`config.mk`:
```
export PLATFORM = ihp-sg13g2
export DESIGN_NAME = memory_weights_loader
export DESIGN_NICKNAME = d
export VERILOG_FILES = /design/src/rtl/memory_weights_loader.sv
export SDC_FILE = /design/constraint.sdc
export NUM_CORES = 2
export LEC_CHECK = 0
export BUFFER_PORTS_ARGS = -buffer_cell sg13g2_buf_4
export CAP_MARGIN = 20
export CORE_MARGIN = 20
export CORE_UTILIZATION = 55
export CTS_BUF_LIST = sg13g2_buf_4
export DETAILED_ROUTE_END_ITERATION = 16
export PLACE_DENSITY = 0.78
export SYNTH_ARGS = -nofsm -noshare
export SYNTH_HDL_FRONTEND = slang
export SYNTH_SLANG_ARGS = --single-unit
```
`constraint.sdc`:
```
create_clock -name clk -period 1.98 [get_ports clk]
set_clock_uncertainty 0.1 [all_clocks]
set_input_delay 0.198 -clock clk [delete_from_list [all_inputs] [get_ports clk]]
set_output_delay 0.198 -clock clk [all_outputs]
set_load 0.1 [all_outputs]
```
`src/rtl/memory_weights_loader.sv`:
```
// Packs LANES consecutive input beats into one DATA_WIDTH row and writes rows
// 0..N-1 of a weight memory, one single-cycle write per completed row.
module memory_weights_loader #(
    parameter int DATA_WIDTH = 1024,
    parameter int ADDR_DEPTH = 1024,
    parameter int ADDR_WIDTH = $clog2(ADDR_DEPTH),
    parameter int IN_WIDTH   = 32
) (
    input  logic                  clk,
    input  logic                  rst,
    input  logic                  start,
    input  logic [ADDR_WIDTH:0]   num_rows,
    input  logic                  s_valid,
    input  logic [IN_WIDTH-1:0]   s_data,
    output logic                  s_ready,
    output logic                  we,
    output logic [ADDR_WIDTH-1:0] waddr,
    output logic [DATA_WIDTH-1:0] wdata,
    output logic                  busy,
    output logic                  done
);
    localparam int LANES  = DATA_WIDTH / IN_WIDTH;
    localparam int LANE_W = $clog2(LANES);
    localparam logic [ADDR_WIDTH:0] MAX_ROWS = (ADDR_WIDTH+1)'(ADDR_DEPTH);

    localparam logic [1:0] S_IDLE  = 2'd0;
    localparam logic [1:0] S_LOAD  = 2'd1;
    localparam logic [1:0] S_FLUSH = 2'd2;
    localparam logic [1:0] S_FIN   = 2'd3;

    // Handshake: a beat moves only on a cycle with s_valid & s_ready both high;
    // s_ready depends on state alone, never on s_valid.
    logic [1:0]                       state;
    logic [ADDR_WIDTH:0]              n_rows;
    logic [ADDR_WIDTH-1:0]            row_cnt;
    logic [LANE_W-1:0]                lane_cnt;
    logic [LANES-1:0][IN_WIDTH-1:0]   acc;
    logic [LANES-1:0][IN_WIDTH-1:0]   acc_next;
    logic [ADDR_WIDTH:0]              n_clamped;
    logic                             lane_last;
    logic                             row_last;

    assign n_clamped = (num_rows > MAX_ROWS) ? MAX_ROWS : num_rows;
    assign lane_last = (lane_cnt == LANE_W'(LANES - 1));
    assign row_last  = ({1'b0, row_cnt} == (n_rows - (ADDR_WIDTH+1)'(1)));

    // Row with the incoming beat merged, so the final lane reaches wdata directly.
    always_comb begin
        acc_next           = acc;
        acc_next[lane_cnt] = s_data;
    end

    always_ff @(posedge clk) begin
        if (rst) begin
            state    <= S_IDLE;
            n_rows   <= '0;
            row_cnt  <= '0;
            lane_cnt <= '0;
            acc      <= '0;
            we       <= 1'b0;
            waddr    <= '0;
            wdata    <= '0;
        end else begin
            we <= 1'b0;
            case (state)
                S_IDLE: begin
                    if (start) begin
                        n_rows   <= n_clamped;
                        row_cnt  <= '0;
                        lane_cnt <= '0;
                        acc      <= '0;
                        state    <= (n_clamped == '0) ? S_FIN : S_LOAD;
                    end
                end
                S_LOAD: begin
                    if (s_valid) begin
                        acc <= acc_next;
                        if (lane_last) begin
                            lane_cnt <= '0;
                            we       <= 1'b1;
                            waddr    <= row_cnt;
                            wdata    <= acc_next;
                            if (row_last) begin
                                state <= S_FLUSH;
                            end else begin
                                row_cnt <= row_cnt + ADDR_WIDTH'(1);
                            end
                        end else begin
                            lane_cnt <= lane_cnt + LANE_W'(1);
                        end
                    end
                end
                S_FLUSH: state <= S_FIN;
                S_FIN:   state <= S_IDLE;
                default: state <= S_IDLE;
            endcase
        end
    end

    assign s_ready = (state == S_LOAD);
    assign busy    = (state == S_LOAD) || (state == S_FLUSH);
    assign done    = (state == S_FIN);
endmodule

```
==> out/metrics.csv <==
metric,value,unit
status,"complete, but fails checks",
violations,"fanout limit, setup timing",
slew-limit-headroom,0.823,
hpwl,393000,µm
dr.pass1.iters,5,
area_delta_synth_final,26.4,%
fin_cells,14200,
rsz0062_at_grt,true,
vias_per_cell,5.96,
clock_latency,0.78,ns
maxCapViolations,0,
root_buffer,buf_4,
fanout_violations,2,
wl_metal4,33000,µm
routed-wl-metal3,222000,µm
reg2regPathDepth,11,
maxSlewViolCount,0,
core,315000,µm²
antenna_left,0,
clock-sinks,2055,
die_h,603,µm
r2r_start,state[0],
tightest_slew,0.443,ns
metal2_length,237000,µm
cp-start-kind,primary input,
combPwrFrac,0.044,
hold_viol,0,
syn_inst,9663,
wl_per_cell,34.7,µm
finalSetupViolCount,1,
rrSetupSlack,0.07,ns
vias,84700,
io_buffers,1084,
cp_max_fo,5,
required,2.52,ns
cts-buffers-inserted,439,
ys_top_cells_by_area,"dfrbpq_1 (58%), nor2_1 (11%), mux2_1 (10%), a22oi_1 (6.2%), nor3_1 (5.3%)",
hp-class,in2reg,
synth_area_per_cell,18.1,µm²
wirelength,493000,µm
antenna_found_initial,5,
holdWs,0.133,ns
seq_area,101000,µm²
rows,148,
fin_crit_sh,1.02,
grt_pass1_vias,83700,
power,79.4,mW
initial_core_util,0.554,
drc_errors,0,
taps,0,
die_w,603,µm
grt_use_total,0.167,
hp-start,s_data[1],
clk_pin_slew,0.05,ns
pin_count,1085,
place_area,210000,µm²
nFillCells,14100,
seq_area_frac_synth,0.577,
dp_cells,13400,
grt.overflow.total,0,
p_switching,13.5,mW
clkPwrFrac,0.250,
pwr-share-seq,0.706,
fp.dieArea,364000,µm²
tritoncts,done,
p_sw_frac,0.170,
multi_input_area,61600,µm²
yosysTopAreaCell,dfrbpq_1,
netlist.area_leader.share,0.577,
synth_cell_types,40,
fin_nets,14000,
finalWorstSetupSlack,-0.0424,ns
gp_congestion,0.589,
crit_path_start,num_rows[10],
h-tree-depth,6,
power_leakage,7280,nW
internal-power,65.9,mW
critPathKind,in2reg,
final_cell_mix,"nor2_1 (2,693), dfrbpq_1 (2,055), tiehi (2,055)",
synth_seq_cells,2055,
max_freq,0.494,GHz
drt_iter0_markers,6423,
irDropWorstVdd,10500,µV
yosysWarningCount,1,
grt_max_degree,17,
cp-end-kind,register,
final_area,221000,µm²
final_common_cell,nor2_1,
layout-drive-gt1-share,0.152,
cp_data_arrival_time,2.56,ns
synth_area,175000,µm²
layout_min_cycle_time,2.02,ns
powerDensity,360,nW/µm²
holdPathStages,5,
grt_pass1_wl,695000,µm
cts_buffer_depth,4,
path summary, 6_finish.rpt:
| check | end |
|---|---|
| setup / recovery | n_rows[8] |
| hold / removal | acc[929] |
| setup reg to reg | acc[109] |
| hold reg to reg | acc[367] |
repair_timing:
item | CTS | global route
setup buffers | 2 | 26
hold buffers | 94 | 13
gates resized for setup | 8 | 64
hold endpoints to repair | 1565 | 18
pin swaps | 0 | 15
endpoints found under the setup margin | 69 | 599
cell families (layout without fill, tap and decap cells):
family	Yosys count	count (layout)	share of synthesized area
and+or+nand+nor	3975	3975	0.178
xor gates and xnor gates	7	7	0.000582
buffers and inverters	1492	3988	0.0714
AOI/OAI and AO/OA	1138	1138	0.0694
other	1	2061	0.0000416
DFF	2055	2055	0.577
muxes	995	995	0.103
critical path, stage by stage:
cell and delay (ns):
dlygate4sd3_1 0.37, dlygate4sd3_1 0.43, buf_4 0.10, dlygate4sd3_1 0.44, nand3b_1 0.14, dlygate4sd3_1 0.42, a21oi_1 0.09, dlygate4sd3_1 0.38
power groups by stage:
| stage | combinational, mW | clock [mW] | sequential [mW] |
|---|---|---|---|
| 3_3_place_gp | 3.08 | 0 | 56.8 |
| 3_5_place_dp | 3.13 | 0 | 56.8 |
| 2_1_floorplan | 1.88 | 0 | 56.8 |
| 5_1_grt | 3.79 | 21.2 | 55.9 |
| 4_1_cts | 3.28 | 19.4 | 56.0 |
| 6_report | 3.51 | 19.9 | 56.0 |
sequential cells by signal (all words and copies together) (netlist names):
name      flops
waddr        10
wdata      1024
n_rows       11
lane_cnt      5
row_cnt      10
state         2
we            1
acc         992
synthesized netlist by cell type:
master    count
a21o_1        1
a21oi_1      62
a21oi_2       1
a221oi_1      1
a22oi_1     995
and2_1       10
and3_1        3
and3_2        1
and4_1        3
and4_2        1
buf_1       520
buf_16        4
buf_2       440
buf_4       152
buf_8        13
dfrbpq_1   2055
inv_1       362
inv_16        1
mux2_1      994
mux2_2        1
nand2_1     134
nand2b_1     10
nand3_1      14
nand3b_1     14
nand4_1       8
nor2_1     2711
nor2_2        4
nor2b_1      11
nor3_1     1018
nor3_2       14
nor4_1        7
o21ai_1      78
or2_1         6
or3_1         1
or3_2         2
or4_1         2
or4_2         1
tiehi         1
xnor2_1       3
xor2_1        4
per-layer routing:
metal	vias up	global-route usage	part of all wire
Metal1	41000	-	-
Metal2	40200	0.395	0.48
Metal3	3426	0.271	0.45
Metal4	73	0.0133	0.067
Metal5	-	0.0000925	0.00097
per-stage QoR:
stage,util,setup slack (ns),TNS (ns)
finish,0.701,-0.0424,-0.0424
global route,0.700,-0.0433,-0.324
CTS,0.698,0.00589,0
detailed placement,0.668,-0.0774,-1.05
global placement,0.668,0.00302,0
floorplan,-,0.337,0
final cells by class:
type / count / area share
diodes: 6 / 0.000148
repair buffers: 2962 / 0.152
flip-flops and latches: 2055 / 0.456
inverters: 363 / 0.00909
tie cells: 2055 / 0.0676
multi-input cells: 6115 / 0.279
clock buffers: 465 / 0.0306
clock inverters: 198 / 0.00547
No activity file was read; power rests on OpenSTA's default activity.
